### config.mk
export PLATFORM = asap7
export DESIGN_NAME = eth_header_tx_mc
export DESIGN_NICKNAME = d
export VERILOG_FILES = /design/src/rtl/eth_pkg.sv /design/src/rtl/eth_prio_arb.sv /design/src/rtl/eth_header_tx_mc.sv
export SDC_FILE = /design/constraint.sdc
export NUM_CORES = 1
export LEC_CHECK = 0
export BUFFER_PORTS_ARGS = -buffer_cell BUFx4_ASAP7_75t_R
export CORE_ASPECT_RATIO = 0.8
export CORE_MARGIN = 1
export CORE_UTILIZATION = 57
export CORNER = WC
export CTS_CLUSTER_DIAMETER = 8
export DETAILED_ROUTE_END_ITERATION = 10
export HOLD_SLACK_MARGIN = 3.0
export PLACE_DENSITY = 0.82
export RECOVER_POWER = 25
export SYNTH_ARGS = -nofsm -noshare
export SYNTH_HDL_FRONTEND = slang
export SYNTH_SLANG_ARGS = --single-unit
### constraint.sdc
# times in ps, capacitances in fF
create_clock -name aclk -period 550 [get_ports aclk]
set_input_delay 27.5 -clock aclk [delete_from_list [all_inputs] [get_ports aclk]]
set_output_delay 27.5 -clock aclk [all_outputs]
set_load 3 [all_outputs]
### src/rtl/eth_pkg.sv
// Shared Ethernet constants, header FSM states and the header packing helper.
package eth_pkg;

  localparam logic [15:0] ETH_TYPE_ARP  = 16'h0806;
  localparam logic [15:0] ETH_TYPE_IPV4 = 16'h0800;
  localparam logic [15:0] ETH_TPID_VLAN = 16'h8100;

  localparam int ETH_HDR_LEN      = 14;
  localparam int ETH_VLAN_HDR_LEN = 18;
  localparam int ETH_HDR_BITS     = 8 * ETH_VLAN_HDR_LEN;

  typedef enum logic {
    IDLE,
    SEND
  } hdr_state_e;

  // Packs the header so that wire byte k sits at bits [8k+7:8k]; bytes past the
  // header length are zero, so shifting right always exposes zero-filled lanes.
  function automatic logic [ETH_HDR_BITS-1:0] pack_header(
    input logic [47:0] da,
    input logic [47:0] sa,
    input logic        vlan,
    input logic [15:0] tci,
    input logic [15:0] etype
  );
    logic [7:0]              b [ETH_VLAN_HDR_LEN];
    logic [ETH_HDR_BITS-1:0] h;
    for (int i = 0; i < 6; i++) begin
      b[i]     = da[47-8*i -: 8];
      b[6 + i] = sa[47-8*i -: 8];
    end
    if (vlan) begin
      b[12] = ETH_TPID_VLAN[15:8];
      b[13] = ETH_TPID_VLAN[7:0];
      b[14] = tci[15:8];
      b[15] = tci[7:0];
      b[16] = etype[15:8];
      b[17] = etype[7:0];
    end else begin
      b[12] = etype[15:8];
      b[13] = etype[7:0];
      b[14] = 8'h00;
      b[15] = 8'h00;
      b[16] = 8'h00;
      b[17] = 8'h00;
    end
    h = '0;
    for (int k = 0; k < ETH_VLAN_HDR_LEN; k++) begin
      h[8*k +: 8] = b[k];
    end
    return h;
  endfunction

endpackage

### src/rtl/eth_prio_arb.sv
// Fixed-priority arbiter: the lowest set request wins; returns one-hot and index.
module eth_prio_arb #(
  parameter  int N     = 2,
  localparam int IDX_W = (N > 1) ? $clog2(N) : 1
) (
  input  logic [N-1:0]     req,
  output logic [N-1:0]     grant,
  output logic [IDX_W-1:0] idx,
  output logic             any
);

  // Scan from the top down so the lowest requesting index is the last to win.
  always_comb begin
    // NOTE: every output gets a default before the loop; a path that leaves one
    // unassigned would infer a latch.
    grant = '0;
    idx   = '0;
    any   = |req;
    for (int i = N - 1; i >= 0; i--) begin
      if (req[i]) begin
        grant    = '0;
        grant[i] = 1'b1;
        idx      = IDX_W'(i);
      end
    end
  end

endmodule

### src/rtl/eth_header_tx_mc.sv
// Multi-channel Ethernet II header serializer with optional 802.1Q tag.
// Arbitrates clients on hdr_start, latches the header, streams it over an
// AXI-Stream-style master and pulses ch_done to the granted client.
module eth_header_tx_mc
  import eth_pkg::*;
#(
  parameter int                    DATA_BYTES = 1,
  parameter int                    N_CH       = 2,
  // Channel i's EtherType lives in CH_TYPE[i]; channel 0 is the low slot.
  parameter logic [N_CH-1:0][15:0] CH_TYPE    = {ETH_TYPE_IPV4, ETH_TYPE_ARP}
) (
  input  logic                    aclk,
  input  logic                    aresetn,
  input  logic                    hdr_start,
  input  logic [N_CH-1:0]         ch_req,
  input  logic [47:0]             mac_d_addr,
  input  logic [47:0]             mac_s_addr,
  input  logic                    vlan_en,
  input  logic [15:0]             vlan_tci,
  output logic [8*DATA_BYTES-1:0] m_tdata,
  output logic [DATA_BYTES-1:0]   m_tkeep,
  output logic                    m_tvalid,
  input  logic                    m_tready,
  output logic                    m_tlast,
  output logic [N_CH-1:0]         ch_done,
  output logic                    no_req_err,
  output logic                    busy
);

  localparam int IDX_W      = (N_CH > 1) ? $clog2(N_CH) : 1;
  localparam int LANE_W     = 8 * DATA_BYTES;
  localparam int BEATS_STD  = (ETH_HDR_LEN + DATA_BYTES - 1) / DATA_BYTES;
  localparam int BEATS_VLAN = (ETH_VLAN_HDR_LEN + DATA_BYTES - 1) / DATA_BYTES;
  localparam int REM_STD    = ETH_HDR_LEN % DATA_BYTES;
  localparam int REM_VLAN   = ETH_VLAN_HDR_LEN % DATA_BYTES;

  localparam logic [4:0] LAST_STD  = 5'(BEATS_STD - 1);
  localparam logic [4:0] LAST_VLAN = 5'(BEATS_VLAN - 1);

  localparam logic [DATA_BYTES-1:0] KEEP_FULL = '1;
  localparam logic [DATA_BYTES-1:0] KEEP_STD  =
    (REM_STD == 0) ? KEEP_FULL : DATA_BYTES'((1 << REM_STD) - 1);
  localparam logic [DATA_BYTES-1:0] KEEP_VLAN =
    (REM_VLAN == 0) ? KEEP_FULL : DATA_BYTES'((1 << REM_VLAN) - 1);

  hdr_state_e              state_q, state_d;
  logic [ETH_HDR_BITS-1:0] hdr_q, hdr_d;
  logic [4:0]              beat_q, beat_d;
  logic                    vlan_q, vlan_d;
  logic [N_CH-1:0]         grant_q, grant_d;
  logic [N_CH-1:0]         done_q, done_d;
  logic                    err_q, err_d;

  logic [N_CH-1:0]  arb_grant;
  logic [IDX_W-1:0] arb_idx;
  logic             arb_any;
  logic             sending;
  logic             is_last;

  eth_prio_arb #(.N(N_CH)) u_arb (
    .req   (ch_req),
    .grant (arb_grant),
    .idx   (arb_idx),
    .any   (arb_any)
  );

  assign sending = (state_q == SEND);
  assign is_last = vlan_q ? (beat_q == LAST_VLAN) : (beat_q == LAST_STD);

  // Next-state: accept a start in IDLE, advance one beat per handshake in SEND.
  always_comb begin
    state_d = state_q;
    hdr_d   = hdr_q;
    beat_d  = beat_q;
    vlan_d  = vlan_q;
    grant_d = grant_q;
    done_d  = '0;
    err_d   = 1'b0;
    case (state_q)
      IDLE: begin
        if (hdr_start) begin
          if (arb_any) begin
            state_d = SEND;
            hdr_d   = pack_header(mac_d_addr, mac_s_addr, vlan_en, vlan_tci,
                                  CH_TYPE[arb_idx]);
            beat_d  = '0;
            vlan_d  = vlan_en;
            grant_d = arb_grant;
          end else begin
            err_d = 1'b1;
          end
        end
      end
      SEND: begin
        if (m_tready) begin
          if (is_last) begin
            state_d = IDLE;
            beat_d  = '0;
            done_d  = grant_q;
          end else begin
            hdr_d  = hdr_q >> LANE_W;
            beat_d = beat_q + 5'd1;
          end
        end
      end
      default: state_d = IDLE;
    endcase
  end

  // State and datapath registers with synchronous active-low reset.
  always_ff @(posedge aclk) begin
    // NOTE: sequential state uses non-blocking assignments so every register
    // samples pre-edge values regardless of block ordering. The header
    // register is cleared too: an abandoned frame must never leak bytes.
    if (!aresetn) begin
      state_q <= IDLE;
      hdr_q   <= '0;
      beat_q  <= '0;
      vlan_q  <= 1'b0;
      grant_q <= '0;
      done_q  <= '0;
      err_q   <= 1'b0;
    end else begin
      state_q <= state_d;
      hdr_q   <= hdr_d;
      beat_q  <= beat_d;
      vlan_q  <= vlan_d;
      grant_q <= grant_d;
      done_q  <= done_d;
      err_q   <= err_d;
    end
  end

  // Stream outputs are driven only while sending; lanes past the header are zero.
  always_comb begin
    m_tvalid = sending;
    busy     = sending;
    m_tdata  = sending ? hdr_q[LANE_W-1:0] : '0;
    m_tlast  = sending && is_last;
    m_tkeep  = '0;
    if (sending) begin
      m_tkeep = is_last ? (vlan_q ? KEEP_VLAN : KEEP_STD) : KEEP_FULL;
    end
  end

  assign ch_done    = done_q;
  assign no_req_err = err_q;

endmodule

-- After elaboration in Yosys (flattened, before gate mapping)
Index checks and enable logic that the tools add are counted.
- register bits after elaboration: 156
- input port bits: 119
- output and inout port bits: 15
- word-level logic and storage cells: 51
- add/subtract/negate cells: 1
- magnitude comparators: 1
- equal/unequal tests: 6
- mux-type cells: 26
- bitwise gates (word level): 3
- reduce and logical (&&, ||, !) cells: 7
- operators by type and width (cell ; count):
    144-bit 2-to-1 mux ; 4
    144-bit case mux with 2 select lines ; 1
    48-bit 2-to-1 mux ; 1
    5-bit 2-to-1 mux ; 4
    16-bit 2-to-1 mux ; 1
    5-bit case mux with 2 select lines ; 1
    1-bit 2-to-1 mux ; 9
    8-bit 2-to-1 mux ; 1
    2-bit inequality test (second input constant) ; 4
    4-bit AND reduction ; 2
    3-bit AND reduction ; 2
    5-bit by 1-bit adder with 5-bit output (second input constant) ; 1
    5-bit by 4-bit == test with 1-bit output (second input constant) ; 1
    5-bit == test (second input constant) ; 1
    2-bit 2-to-1 mux ; 2
    3-bit 2-to-1 mux ; 1
    1-bit NOT ; 3
    3-bit OR reduction ; 1
    1-bit by 2-bit < comparator with 1-bit output (second input constant) ; 1
    1-bit case mux with 2 select lines ; 1
    2-bit OR reduction ; 1
    1-bit logical AND ; 1

-- Depth between registers and ports, before layout
Gate-level depths: netlist of run 1.
- depth after elaboration: 8
- gate-level depth with buffers: 8
- depth with buffers taken out: 5

-- Modules after synthesis
Synthesis of run 1 repeated with hierarchy kept, for this count alone.
- cells, all modules: 908
- area, all modules: 111.056 µm²
- by module, submodules not included (module ; times used ; cells an instance ; area each (µm²) ; sequential area each (µm²)):
    eth_header_tx_mc ; 1 ; 903 ; 110.531 ; 41.699
    eth_prio_arb ; 1 ; 5 ; 0.525 ; 0.000

-- Worst setup path before layout of run 1
No wires, ideal clock.
- path type: reg2reg
- from: register state_q, in the netlist busy
- to: register hdr_q[39]
- library setup time: 29.8 ps
- arrival time: 423.7 ps
- required time: 520.2 ps
- slack: 96.5 ps
- stages on the path, launching flop included: 9
- path buffers: 3
- clock period less this slack: 453.5 ps
- cells stage by stage: DFFHQNx1 BUFx3 OA211x2 AOI21x1 AOI21x1 BUFx6f BUFx4f OA211x2 AOI211x1
- cells in the longest elaborated chain, start to end: 3
- elaborated cells on any way between the ends: 7
- those cells by class: eq/ne: 4; mux: 1; bitwise: 1; reduce/logical: 1
- RTL lines (what ; line ; RTL):
    from (decl) ; eth_header_tx_mc.sv:46 ; hdr_state_e state_q, state_d;
    from (signal assigned) ; eth_header_tx_mc.sv:124 ; state_q <= state_d;
    1-bit NOT (no source line) ; -- ;
    2-bit inequality test (no source line) ; -- ;
    4-bit AND reduction (no source line) ; -- ;
    to (signal assigned) ; eth_header_tx_mc.sv:125 ; hdr_q <= hdr_d;
    to (decl) ; eth_header_tx_mc.sv:47 ; logic [ETH_HDR_BITS-1:0] hdr_q, hdr_d;
Parallel ways exist; a longest one is shown, timed or not.
A chain may end at the register's enable or synchronous reset.

-- Worst setup path after layout of run 1
- from: register state_q, in the netlist busy
- to: output m_tdata[1]
- cells in the longest elaborated chain, start to end: 1
- RTL lines (what ; line ; RTL):
    8-bit 2-to-1 mux ; eth_header_tx_mc.sv:138 ; m_tdata = sending ? hdr_q[LANE_W-1:0] : '0;
    to (decl) ; eth_header_tx_mc.sv:20 ; output logic [8*DATA_BYTES-1:0] m_tdata,
No other way between the ends.

==> flow_summary.html, run 1 <==
<table>
<tr><th>Metric</th><th>Value</th></tr>
<tr><th colspan="2">Outcome</th></tr>
<tr><td>Status</td><td>complete, but fails checks</td></tr>
<tr><td>Violations in the final reports</td><td>slew limit</td></tr>
<tr><th colspan="2">Place</th></tr>
<tr><td>Half-perimeter wire length of the detailed placement result</td><td>1.27 mm</td></tr>
<tr><td>Final weighted congestion in routability-driven placement</td><td>between 0.5 and 0.6</td></tr>
<tr><td># placed instances</td><td>between 800 and 900</td></tr>
<tr><td>Count of buffers inserted at the top-level ports</td><td>between 100 and 150</td></tr>
<tr><th colspan="2">Synthesis</th></tr>
<tr><td>Number of different library cells in the post-synthesis netlist</td><td>25</td></tr>
<tr><td>Yosys top cell by area</td><td>DFFHQNx1</td></tr>
<tr><td>Most instantiated library cell after synthesis</td><td>DFFHQNx1</td></tr>
<tr><td>Flop and latch count out of synthesis</td><td>~140</td></tr>
<tr><td>Post-synthesis instance area</td><td>approximately 100 µm²</td></tr>
<tr><td>Post-synth top area share</td><td>41.5%</td></tr>
<tr><td>Avg Inst Size Synth</td><td>around 0.15 µm²</td></tr>
<tr><td>Most frequent cells after synthesis</td><td>DFFHQNx1 (143), OA211x2 (110), NAND2x1 (99)</td></tr>
<tr><td>Async set-reset flop share out of synthesis</td><td>0%</td></tr>
<tr><td>Sequential share of the synthesized area</td><td>~42%</td></tr>
<tr><td>Warnings, synthesis</td><td>1</td></tr>
<tr><td>Cell types occupying the most area after synthesis</td><td>DFFHQNx1 (42%), AOI211x1 (17%), OA211x2 (13%)</td></tr>
<tr><td>Gate count of the mapped netlist</td><td>between 600 and 700</td></tr>
<tr><td>Primary flip-flop cell chosen by synthesis mapping</td><td>DFFHQNx1</td></tr>
<tr><td>Net count after synthesis</td><td>about 800</td></tr>
<tr><th colspan="2">Global routing</th></tr>
<tr><td>Overflow left after global routing</td><td>0</td></tr>
<tr><td>Vias in the first global route</td><td>about 7300</td></tr>
<tr><td>Pin count of the biggest net entering global routing</td><td>115</td></tr>
<tr><td>Overall track demand over capacity in global routing</td><td>around 11%</td></tr>
<tr><td>First-pass GRT wire length</td><td>roughly 3.4 mm</td></tr>
<tr><th colspan="2">CTS</th></tr>
<tr><td>Clock buffer depth</td><td>2</td></tr>
<tr><td>Htree depth</td><td>4</td></tr>
<tr><td>Clock network latency to the later pin of the worst-skew pair</td><td>roughly 130 ps</td></tr>
<tr><td>Number of buffers created by CTS</td><td>17</td></tr>
<tr><td>Total clock sinks</td><td>roughly 140</td></tr>
<tr><td>Clock-pin transition on the worst setup and hold timing paths</td><td>around 23 ps</td></tr>
<tr><td>Root Driver</td><td>BUFx4</td></tr>
<tr><td>Clock tree from TritonCTS</td><td>done</td></tr>
<tr><th colspan="2">Layout</th></tr>
<tr><td># diodes</td><td>0</td></tr>
<tr><td>Growth of design area from synthesis to finish</td><td>30.9%</td></tr>
<tr><td>Layout Cells excl Fill</td><td>between 1000 and 1500</td></tr>
<tr><td>Final-stage net count</td><td>between 1000 and 1500</td></tr>
<tr><td>Ratio of cells with drive above 1 in the final layout</td><td>a little over half</td></tr>
<tr><td>Layout filler cell count</td><td>about 660</td></tr>
<tr><th colspan="2">STA</th></tr>
<tr><td>Slew margin rel.</td><td>-8.67%</td></tr>
<tr><td>Hold Violations, Final</td><td>0</td></tr>
<tr><td>Number of failing setup endpoints in the final timing report</td><td>0</td></tr>
<tr><td>Crit share post-route</td><td>a little over nine tenths</td></tr>
<tr><td>Post-layout min period</td><td>around 540 ps</td></tr>
<tr><td>Achievable Freq</td><td>roughly 1900 MHz</td></tr>
<tr><td>Unrepaired setup endpoints after global routing</td><td>false</td></tr>
<tr><td>Pins over their slew limit</td><td>56</td></tr>
<tr><td>Worst clock skew on the final layout</td><td>9.60 ps</td></tr>
<tr><td>Worst hold slack</td><td>around 5.5 ps</td></tr>
<tr><td>Slew @ Worst Pin</td><td>348 ps</td></tr>
<tr><td>Sum Neg Setup Slack</td><td>0 ps</td></tr>
<tr><th colspan="2">Detailed routing</th></tr>
<tr><td>Final routed wirelength across all metal layers</td><td>between 2 and 2.5 mm</td></tr>
<tr><td>Initial DRC Count</td><td>approximately 270</td></tr>
<tr><td>Per-cell routed wire length</td><td>2.04 µm</td></tr>
<tr><td>M2 WL</td><td>around 800 µm</td></tr>
<tr><td>Post-DR vias/cell</td><td>~7.3</td></tr>
<tr><td>Via total after detailed routing</td><td>approximately 7700</td></tr>
<tr><td>Count of nets left with antenna violations after detail routing</td><td>0</td></tr>
<tr><td>Routed wire length on M4</td><td>~190 µm</td></tr>
<tr><td>Drt drc</td><td>0</td></tr>
<tr><td>M3 wirelength from detailed routing</td><td>around 1.1 mm</td></tr>
<tr><td>DR pass1 iterations</td><td>4</td></tr>
<tr><th colspan="2">Worst setup path</th></tr>
<tr><td>Cell at the slowest stage of the critical path</td><td>BUFx6f</td></tr>
<tr><td>Classification of the worst setup path</td><td>register to output pin</td></tr>
<tr><td>Startpoint type of the worst setup path</td><td>register</td></tr>
<tr><td>Max incr delay on CP</td><td>99 ps</td></tr>
<tr><td>Chain of cells forming the critical path</td><td>BUFx2, BUFx6f, NOR2x1, BUFx4</td></tr>
<tr><td>Crit path max fanout</td><td>93</td></tr>
<tr><td>Critical Path Sink Type</td><td>output pin</td></tr>
<tr><td>CP top delay family</td><td>buffers and inverters</td></tr>
<tr><td>Crit path DAT</td><td>508 ps</td></tr>
<tr><td>Required time of the critical path</td><td>approximately 520 ps</td></tr>
<tr><td>Total buffers and inverters traversed by the critical path</td><td>3</td></tr>
<tr><th colspan="2">Floorplan</th></tr>
<tr><td>Number of rows created at floorplan</td><td>43</td></tr>
<tr><td>Io pins</td><td>134</td></tr>
<tr><td>Area of the placeable core</td><td>around 170 µm²</td></tr>
<tr><td>Die height</td><td>13.9 µm</td></tr>
<tr><td>Die Span X</td><td>16.8 µm</td></tr>
<tr><td>Initial cell density of the core</td><td>58.5%</td></tr>
<tr><td>Overall die area</td><td>approximately 230 µm²</td></tr>
<tr><th colspan="2">Pwr</th></tr>
<tr><td>Static leakage</td><td>1.53 µW</td></tr>
<tr><td>Worst vdd rail ir drop</td><td>between 0.003 and 0.004 V</td></tr>
<tr><td>Pwr/cell area</td><td>around 5500 mW/mm²</td></tr>
<tr><th colspan="2">Flow run</th></tr>
<tr><td>Number of maximum-capacitance violations</td><td>0</td></tr>
<tr><th colspan="2">Hold path</th></tr>
<tr><td>Min-Delay Path Class</td><td>primary input to register</td></tr>
</table>
## final timing paths
| kind | depth (start not counted) | to | from | slack (ps) |
|---|---|---|---|---|
| worst min register to register | 1 | hdr_q[30] | hdr_q[30] | 83 |
| worst max register to register | 6 | hdr_q[32] | busy | 16 |
| worst max-delay path | 4 | m_tdata[1] | busy | 15 |
| worst min-delay path | 5 | hdr_q[10] | mac_d_addr[34] | 6 |
## layer usage
layer / vias to the layer above / track usage [%] / part of all wire (%)
M7: - / 0 / 0
M6: 0 / 0 / 0
M5: 0 / 3.53 / 4.5
M4: 91 / 3.24 / 8.9
M3: 492 / 21.4 / 49
M2: 4058 / 25.4 / 37
M1: 3016 / - / -
## per-stage QoR
stage               setup slack [ps]  area, µm²  power (µW)  utilization (%)
floorplan                       96.5        100         386                -
global route                    1.88        131         743             76.5
global placement                46.2        111         410             64.5
finish                          14.6        131         725             76.5
CTS                             22.0        128         721             74.7
detailed placement              36.9        111         411             64.5
## power breakdown
| group | leakage [µW] | switching, µW | internal (µW) |
|---|---|---|---|
| sequential | 0.393 | 13.3 | 274 |
| clock | 0.147 | 97.7 | 205 |
| combinational | 0.991 | 62.1 | 71.6 |
| total | 1.53 | 173 | 551 |
## area by class of cell
class	instances	area (µm²)	area share, %
Clock buffer	27	6.58	5.00
Tap cell	86	2.51	1.91
Sequential cell	143	41.7	31.7
Multi-Input combinational cell	417	49.7	37.8
Inverter	36	1.62	1.23
Timing Repair Buffer	334	28.9	22.0
Clock inverter	5	0.437	0.333
## layout by cell type (no fill, tap or decap), types with 5 or more instances in the layout
cell,count
AO221x1,6
OA21x2,6
BUFx2,191
INVx1,35
AO32x1,18
AND3x1,11
BUFx24,5
BUFx6f,7
NAND2x1,99
AO21x1,12
BUFx4,134
DFFHQNx1,142
OA211x2,110
NOR2x1,21
AND2x2,14
AOI211x1,98
BUFx10,21
## kinds of logic (layout without fill, tap and decap cells)
kind of cell,Yosys count,in the layout,share of synthesized area (%)
AOI/OAI and AO/OA,261,261,35.8
and+or+nand+nor,155,155,13.6
DFF,143,143,41.5
buffers and inverters,130,402,8.96
xor gates and xnor gates,1,1,0.160
## worst register-to-register path, stage delays in order (launching register included)
cell	delay [ps]
DFFHQNx3	109
OA211x2	81
AOI21x1	65
AOI21x1	32
BUFx8	79
OA211x2	112
AOI211x1	25
## what timing repair did
item	CTS	global route
endpoints found under the setup margin	8	5
resized for setup	1	1
hold endpoints to repair	139	43
hold buffers	144	43
setup buffers	0	0
## registers in the layout (all words and copies together), names as in the netlist
register / count
hdr_q: 131
beat_q: 5
ch_done: 2
grant_q: 2
busy: 1
no_req_err: 1
vlan_q: 1
Power figures use the tool's default switching activity.
==> run 2: changes to the inputs <==
Settings changed: PLACE_DENSITY 0.82 to default, PLACE_DENSITY_LB_ADDON from default to 0.3.
==> run 2 against run 1 <==
Sequential power is essentially flat. Critical path type is now register to register. Largest cell class unchanged. The run now ends clean. Non-clock buffer count shrank 31. Largest power group is now registers. Clock skew fell by 2.0 ps. Clock power decreased by 8.3%. Die area unchanged. Sequential cell count unchanged.
==> flow_summary.html, run 2 (synthesis gave the netlist of run 1 again) <==
<table>
<tr><th>Metric</th><th>Value</th></tr>
<tr><th colspan="2">Global routing</th></tr>
<tr><td>Overall track demand over capacity in global routing</td><td>around 11%</td></tr>
<tr><td>Pin count of the biggest net entering global routing</td><td>slightly above 90</td></tr>
<tr><td>Overflow left after global routing</td><td>0</td></tr>
<tr><td>Vias in the first global route</td><td>between 7000 and 8000</td></tr>
<tr><td>First-pass GRT wire length</td><td>roughly 3.4 mm</td></tr>
<tr><th colspan="2">Pwr</th></tr>
<tr><td>Pwr/cell area</td><td>5430 mW/mm²</td></tr>
<tr><td>Final total power</td><td>697 µW</td></tr>
<tr><td>Worst vdd rail ir drop</td><td>~0.0030 V</td></tr>
<tr><td>Static leakage</td><td>1.48 µW</td></tr>
<tr><th colspan="2">Flow run</th></tr>
<tr><td>Number of maximum-capacitance violations</td><td>0</td></tr>
<tr><th colspan="2">STA</th></tr>
<tr><td>Crit share post-route</td><td>between 90% and 100%</td></tr>
<tr><td>Worst clock skew on the final layout</td><td>7.65 ps</td></tr>
<tr><td>Achievable Freq</td><td>between 1500 and 2000 MHz</td></tr>
<tr><td>Slew @ Worst Pin</td><td>290 ps</td></tr>
<tr><td>Post-layout min period</td><td>roughly 540 ps</td></tr>
<tr><td>Pins over their slew limit</td><td>0</td></tr>
<tr><td>Worst hold slack</td><td>slightly above 6 ps</td></tr>
<tr><td>Number of failing setup endpoints in the final timing report</td><td>0</td></tr>
<tr><td>Slew margin rel.</td><td>under 10%</td></tr>
<tr><td>Hold Violations, Final</td><td>0</td></tr>
<tr><td>Sum Neg Setup Slack</td><td>0 ps</td></tr>
<tr><th colspan="2">Worst setup path</th></tr>
<tr><td>Capturing instance or port of the critical path</td><td>hdr_q[78]</td></tr>
<tr><td>Worst-case reg-to-reg path depth</td><td>6</td></tr>
<tr><td>Crit path DAT</td><td>roughly 630 ps</td></tr>
<tr><td>Classification of the worst setup path</td><td>register to register</td></tr>
<tr><td>R2r setup slk</td><td>10 ps</td></tr>
<tr><td>Reg-to-reg critical path endpoint</td><td>hdr_q[78]</td></tr>
<tr><td>Crit path max fanout</td><td>between 70 and 80</td></tr>
<tr><td>Required time of the critical path</td><td>641 ps</td></tr>
<tr><td>Reg-to-Reg Start</td><td>busy</td></tr>
<tr><td>Critical Path Sink Type</td><td>register</td></tr>
<tr><td>Startpoint type of the worst setup path</td><td>register</td></tr>
<tr><td>Worst Setup SP</td><td>busy</td></tr>
<tr><th colspan="2">Layout</th></tr>
<tr><td>Growth of design area from synthesis to finish</td><td>27.8%</td></tr>
<tr><td>Final-stage net count</td><td>between 1000 and 1500</td></tr>
<tr><td>Ratio of cells with drive above 1 in the final layout</td><td>between 50% and 60%</td></tr>
<tr><td># diodes</td><td>0</td></tr>
<tr><td>Most common cell after layout, fill and taps aside</td><td>BUFx2</td></tr>
<tr><td>Register name with the most flops</td><td>hdr_q</td></tr>
<tr><td>Most used cells in the layout excluding fill and tap cells</td><td>BUFx2 (159), DFFHQNx1 (142), BUFx4 (135)</td></tr>
<tr><td>Biggest regs</td><td>hdr_q x131, beat_q x5</td></tr>
<tr><td>Number of flip-flops under the largest register name</td><td>roughly 130</td></tr>
<tr><td>Post-route cell area</td><td>about 130 µm²</td></tr>
<tr><th colspan="2">Floorplan</th></tr>
<tr><td>Number of rows created at floorplan</td><td>43</td></tr>
<tr><td>Area of the placeable core</td><td>roughly 170 µm²</td></tr>
<tr><td>Die height</td><td>~14 µm</td></tr>
<tr><td>Die Span X</td><td>16.8 µm</td></tr>
<tr><td>Initial cell density of the core</td><td>approximately 60%</td></tr>
<tr><td>Io pins</td><td>134</td></tr>
<tr><td>Overall die area</td><td>between 200 and 250 µm²</td></tr>
<tr><th colspan="2">Detailed routing</th></tr>
<tr><td>Post-DR vias/cell</td><td>between 7 and 8</td></tr>
<tr><td>Final routed wirelength across all metal layers</td><td>~2.1 mm</td></tr>
<tr><td>Routed wire length on M4</td><td>roughly 190 µm</td></tr>
<tr><td>Per-cell routed wire length</td><td>approximately 2.1 µm</td></tr>
<tr><td>Via total after detailed routing</td><td>between 7000 and 8000</td></tr>
<tr><td>M3 wirelength from detailed routing</td><td>~1.1 mm</td></tr>
<tr><td>M2 WL</td><td>roughly 770 µm</td></tr>
<tr><td>Drt drc</td><td>0</td></tr>
<tr><td>Count of nets left with antenna violations after detail routing</td><td>0</td></tr>
<tr><td>DR pass1 iterations</td><td>4</td></tr>
<tr><td>Initial DRC Count</td><td>231</td></tr>
<tr><th colspan="2">Outcome</th></tr>
<tr><td>Status</td><td>finished, final reports clean</td></tr>
<tr><th colspan="2">Hold path</th></tr>
<tr><td>Min-Delay Path Class</td><td>primary input to register</td></tr>
<tr><th colspan="2">CTS</th></tr>
<tr><td>Clock-pin transition on the worst setup and hold timing paths</td><td>about 23 ps</td></tr>
<tr><td>Clock tree from TritonCTS</td><td>done</td></tr>
<tr><td>Total clock sinks</td><td>between 100 and 150</td></tr>
<tr><td>Root Driver</td><td>BUFx4</td></tr>
<tr><td>Number of buffers created by CTS</td><td>17</td></tr>
<tr><td>Clock buffer depth</td><td>2</td></tr>
<tr><td>Htree depth</td><td>4</td></tr>
<tr><td>Clock network latency to the later pin of the worst-skew pair</td><td>between 100 and 150 ps</td></tr>
<tr><th colspan="2">Place</th></tr>
<tr><td>Final weighted congestion in routability-driven placement</td><td>0.538</td></tr>
<tr><td>Count of buffers inserted at the top-level ports</td><td>around 130</td></tr>
<tr><td>Area after DPL</td><td>about 110 µm²</td></tr>
<tr><td>Half-perimeter wire length of the detailed placement result</td><td>around 1.3 mm</td></tr>
</table>
-- run 2: worst max-delay path: stages, from the launching register on --
cell      delay (ps)
DFFHQNx3         117
OA211x2           84
AOI21x1           60
AOI21x1           35
BUFx5             77
OA211x2           89
AOI211x1          26
-- run 2: routing by layer --
metal	global-route usage [%]	share of wire, %
M7	0	0
M6	0	0
M5	3.68	4.4
M4	3.22	9.1
M3	21.7	50
M2	24.9	37
-- run 2: power by group --
group	switching [µW]	internal [µW]
Clock	97.7	180
Combinational	61.1	68.6
Sequential	13.4	274
-- run 2: how the worst min path moves through the flow --
stage	start	endpoint	slack [ps]	cells after the start
finish	mac_d_addr[26]	hdr_q[18]	6	5
global route	mac_s_addr[40]	hdr_q[48]	3	5
CTS	vlan_tci[12]	hdr_q[116]	3	3
detailed placement	vlan_tci[7]	hdr_q[127]	77	2
global placement	vlan_tci[0]	hdr_q[120]	77	2
floorplan	hdr_start	no_req_err	44	1
-- run 2: final cells by class --
cell class              count  area [µm²]
inverters                  36        1.62
flip-flops and latches    143        41.7
multi-input cells         417        49.7
fillers                   711        43.5
clock buffers              24        5.73
repair buffers            303        26.3
well taps                  86        2.51
clock inverters             8       0.642
-- run 2: per-stage QoR --
| stage | std cells | worst slack (ps) | util [%] |
|---|---|---|---|
| after CTS | 997 | 1.32 | 73.8 |
| after detailed placement | 827 | 1.49 | 64.3 |
| after floorplan | 690 | 96.5 | - |
| final | 1017 | 10.2 | 74.7 |
| after global routing | 1017 | -1.20 | 74.7 |
| after global placement | 827 | 10.7 | 64.3 |
-- run 2: repair_timing --
action,CTS,global route
setup endpoints to repair,55,58
setup buffers,0,3
hold buffers,138,17
hold endpoints to repair,138,17
gates cloned,0,0
resized for setup,1,3
==> run 3: changes to the inputs <==
Settings changed: CORE_MARGIN 1 to 1.5, MAX_ROUTING_LAYER from default to M5, RECOVER_POWER 25 to 50.
==> run 3 against run 2 <==
The flow now finishes with violations (slew limit). Clock power is essentially flat. Combinational power is essentially flat. Utilization grew 0.50 points. Global-route usage rose by 1.1 points. Largest cell class unchanged. Wire length decreased by 0.90%. Worst setup slack better by 14 ps. Via count down 0.19%. Sequential share of layout area down 0.22 points. Sequential power hardly changed. Critical path depth unchanged. Die area is 14% higher. First-iteration DRC count up 15%.
==> flow_summary.html, run 3 (synthesis gave the netlist of run 1 again) <==
<table>
<tr><th>Metric</th><th>Value</th></tr>
<tr><th colspan="2">STA</th></tr>
<tr><td>Hold Violations, Final</td><td>0</td></tr>
<tr><td>Pins over their slew limit</td><td>62</td></tr>
<tr><td>Worst hold slack</td><td>between 6 and 7 ps</td></tr>
<tr><td>Worst clock skew on the final layout</td><td>roughly 8.4 ps</td></tr>
<tr><td>Achievable Freq</td><td>about 1900 MHz</td></tr>
<tr><td>Post-layout min period</td><td>525 ps</td></tr>
<tr><td>Sum Neg Setup Slack</td><td>0 ps</td></tr>
<tr><td>Number of failing setup endpoints in the final timing report</td><td>0</td></tr>
<tr><td>Slew @ Worst Pin</td><td>394 ps</td></tr>
<tr><td>Slew margin rel.</td><td>-23.0%</td></tr>
<tr><td>Crit share post-route</td><td>95.5%</td></tr>
<tr><td>Unrepaired setup endpoints after global routing</td><td>false</td></tr>
<tr><th colspan="2">Worst setup path</th></tr>
<tr><td>Classification of the worst setup path</td><td>register to register</td></tr>
<tr><td>Required time of the critical path</td><td>around 650 ps</td></tr>
<tr><td>Critical Path Sink Type</td><td>register</td></tr>
<tr><td>Max incr delay on CP</td><td>about 120 ps</td></tr>
<tr><td>Chain of cells forming the critical path</td><td>OA211x2, AOI21x1, BUFx2, AO21x1, BUFx5, AOI211x1</td></tr>
<tr><td>R2r setup slk</td><td>around 25 ps</td></tr>
<tr><td>Worst-case reg-to-reg path depth</td><td>6</td></tr>
<tr><td>Reg-to-Reg Start</td><td>busy</td></tr>
<tr><td>Crit path max fanout</td><td>between 50 and 60</td></tr>
<tr><td>Cell at the slowest stage of the critical path</td><td>DFFHQNx3</td></tr>
<tr><td>Startpoint type of the worst setup path</td><td>register</td></tr>
<tr><td>Reg-to-reg critical path endpoint</td><td>hdr_q[50]</td></tr>
<tr><td>Crit path DAT</td><td>630 ps</td></tr>
<tr><th colspan="2">Floorplan</th></tr>
<tr><td>Die height</td><td>between 10 and 15 µm</td></tr>
<tr><td>Area of the placeable core</td><td>~170 µm²</td></tr>
<tr><td>Overall die area</td><td>around 270 µm²</td></tr>
<tr><td>Initial cell density of the core</td><td>58.5%</td></tr>
<tr><td>Io pins</td><td>134</td></tr>
<tr><td>Die Span X</td><td>roughly 18 µm</td></tr>
<tr><td>Number of rows created at floorplan</td><td>43</td></tr>
<tr><th colspan="2">Global routing</th></tr>
<tr><td>Overflow left after global routing</td><td>0</td></tr>
<tr><td>Vias in the first global route</td><td>around 7000</td></tr>
<tr><td>Overall track demand over capacity in global routing</td><td>about an eighth</td></tr>
<tr><td>First-pass GRT wire length</td><td>approximately 3.3 mm</td></tr>
<tr><td>Pin count of the biggest net entering global routing</td><td>a little over 90</td></tr>
<tr><th colspan="2">Place</th></tr>
<tr><td>Final weighted congestion in routability-driven placement</td><td>0.562</td></tr>
<tr><td>Half-perimeter wire length of the detailed placement result</td><td>around 1.3 mm</td></tr>
<tr><td>Count of buffers inserted at the top-level ports</td><td>133</td></tr>
<tr><th colspan="2">CTS</th></tr>
<tr><td>Number of buffers inserted to repair setup after CTS</td><td>0</td></tr>
<tr><td>Clock buffer depth</td><td>2</td></tr>
<tr><td>Clock network latency to the later pin of the worst-skew pair</td><td>124 ps</td></tr>
<tr><td>Htree depth</td><td>4</td></tr>
<tr><td>Clock tree from TritonCTS</td><td>done</td></tr>
<tr><td>Number of gates given a new drive strength after cts</td><td>0</td></tr>
<tr><td>Clock-pin transition on the worst setup and hold timing paths</td><td>approximately 23 ps</td></tr>
<tr><td>Total clock sinks</td><td>roughly 140</td></tr>
<tr><td>Number of buffers created by CTS</td><td>17</td></tr>
<tr><td>Root Driver</td><td>BUFx4</td></tr>
<tr><th colspan="2">Layout</th></tr>
<tr><td>Ratio of cells with drive above 1 in the final layout</td><td>about half</td></tr>
<tr><td>Final-stage net count</td><td>about 1100</td></tr>
<tr><td>Most common cell after layout, fill and taps aside</td><td>BUFx2</td></tr>
<tr><td>Growth of design area from synthesis to finish</td><td>28.6%</td></tr>
<tr><td>Most used cells in the layout excluding fill and tap cells</td><td>BUFx2 (177), DFFHQNx1 (142), BUFx4 (134)</td></tr>
<tr><td>Register name with the most flops</td><td>hdr_q</td></tr>
<tr><td>Biggest regs</td><td>hdr_q x131, beat_q x5</td></tr>
<tr><td># diodes</td><td>0</td></tr>
<tr><td>Number of flip-flops under the largest register name</td><td>roughly 130</td></tr>
<tr><th colspan="2">Hold path</th></tr>
<tr><td>Worst min-delay path startpoint</td><td>mac_s_addr[8]</td></tr>
<tr><td>End point of the worst hold path</td><td>hdr_q[80]</td></tr>
<tr><td>Min-Delay Path Class</td><td>primary input to register</td></tr>
<tr><td>Hold Crit Depth</td><td>5</td></tr>
<tr><th colspan="2">Flow run</th></tr>
<tr><td>Number of maximum-capacitance violations</td><td>0</td></tr>
<tr><th colspan="2">Detailed routing</th></tr>
<tr><td>Count of nets left with antenna violations after detail routing</td><td>0</td></tr>
<tr><td>Via total after detailed routing</td><td>between 7000 and 8000</td></tr>
<tr><td>Initial DRC Count</td><td>between 200 and 300</td></tr>
<tr><td>Drt drc</td><td>0</td></tr>
<tr><td>DR pass1 iterations</td><td>4</td></tr>
<tr><td>Post-DR vias/cell</td><td>7.27</td></tr>
<tr><td>Final routed wirelength across all metal layers</td><td>2.10 mm</td></tr>
<tr><td>Per-cell routed wire length</td><td>between 2 and 2.5 µm</td></tr>
<tr><th colspan="2">Outcome</th></tr>
<tr><td>Status</td><td>complete, but fails checks</td></tr>
<tr><td>Violations in the final reports</td><td>slew limit</td></tr>
<tr><th colspan="2">Pwr</th></tr>
<tr><td>Static leakage</td><td>between 1 and 1.5 µW</td></tr>
<tr><td>Pwr/cell area</td><td>around 5400 mW/mm²</td></tr>
<tr><td>Final total power</td><td>between 600 and 700 µW</td></tr>
<tr><td>Worst vdd rail ir drop</td><td>about 0.0038 V</td></tr>
</table>
-- run 3: cell types whose count changed in the layout (fill, tap and decap cells not counted), moves of 2 or more --
cell,change
BUFx10,+3
BUFx2,+18
BUFx3,-2
INVx3,-3
INVx5,-2
-- run 3: routing by layer --
layer  vias up  wire, µm  global-route usage (%)
M4          84       190                    2.86
M6           0         0                       -
M1        2980         -                       -
M5           0        97                    3.37
M2        3968       811                    22.1
M7           -         0                       -
M3         461      1000                    17.0
-- run 3: how the worst max path moves through the flow --
stage	from	endpoint	depth (start not counted)
after floorplan	busy	hdr_q[39]	8
after global placement	busy	hdr_q[116]	7
after detailed placement	busy	hdr_q[114]	7
after CTS	busy	m_tdata[7]	3
after global routing	busy	hdr_q[50]	6
final	busy	hdr_q[50]	6
-- run 3: stage by stage --
stage | std cells | utilization [%] | worst slack, ps | area [µm²]
3_5_place_dp | 827 | 64.2 | 51.9 | 110
5_1_grt | 1030 | 75.2 | 10.8 | 129
6_report | 1030 | 75.2 | 24.6 | 129
4_1_cts | 993 | 73.6 | 40.1 | 127
2_1_floorplan | 690 | - | 96.5 | 100
3_3_place_gp | 827 | 64.2 | 59.5 | 110
-- run 3: worst max-delay path, delay by kind of cell, from the launching register on --
kind                   cells  cell delay (ps)
AOI/OAI and AO/OA          4              224
buffers and inverters      2              151
DFF                        1              116
-- run 3: timing repair --
action | in CTS | in global routing
setup endpoints to repair | 0 | 0
hold buffers | 134 | 37
endpoints found under the hold margin | 140 | 37
-- run 3: layout make-up --
cell class                 instances  area [µm²]
multi-input combinational        417        49.7
fill                             689        42.6
sequential                       143        41.7
timing repair buffer             316        27.2
clock buffer                      29        6.17
tap                               86        2.51
inverter                          36        1.62
clock inverter                     3       0.219
-- run 3: power breakdown --
group / internal (µW) / total [µW] / leakage (µW) / switching, µW
logic: 69.7 / 131 / 0.964 / 60.7
clock network: 185 / 277 / 0.132 / 91.7
registers: 274 / 288 / 0.393 / 13.2
total: 529 / 696 / 1.49 / 166
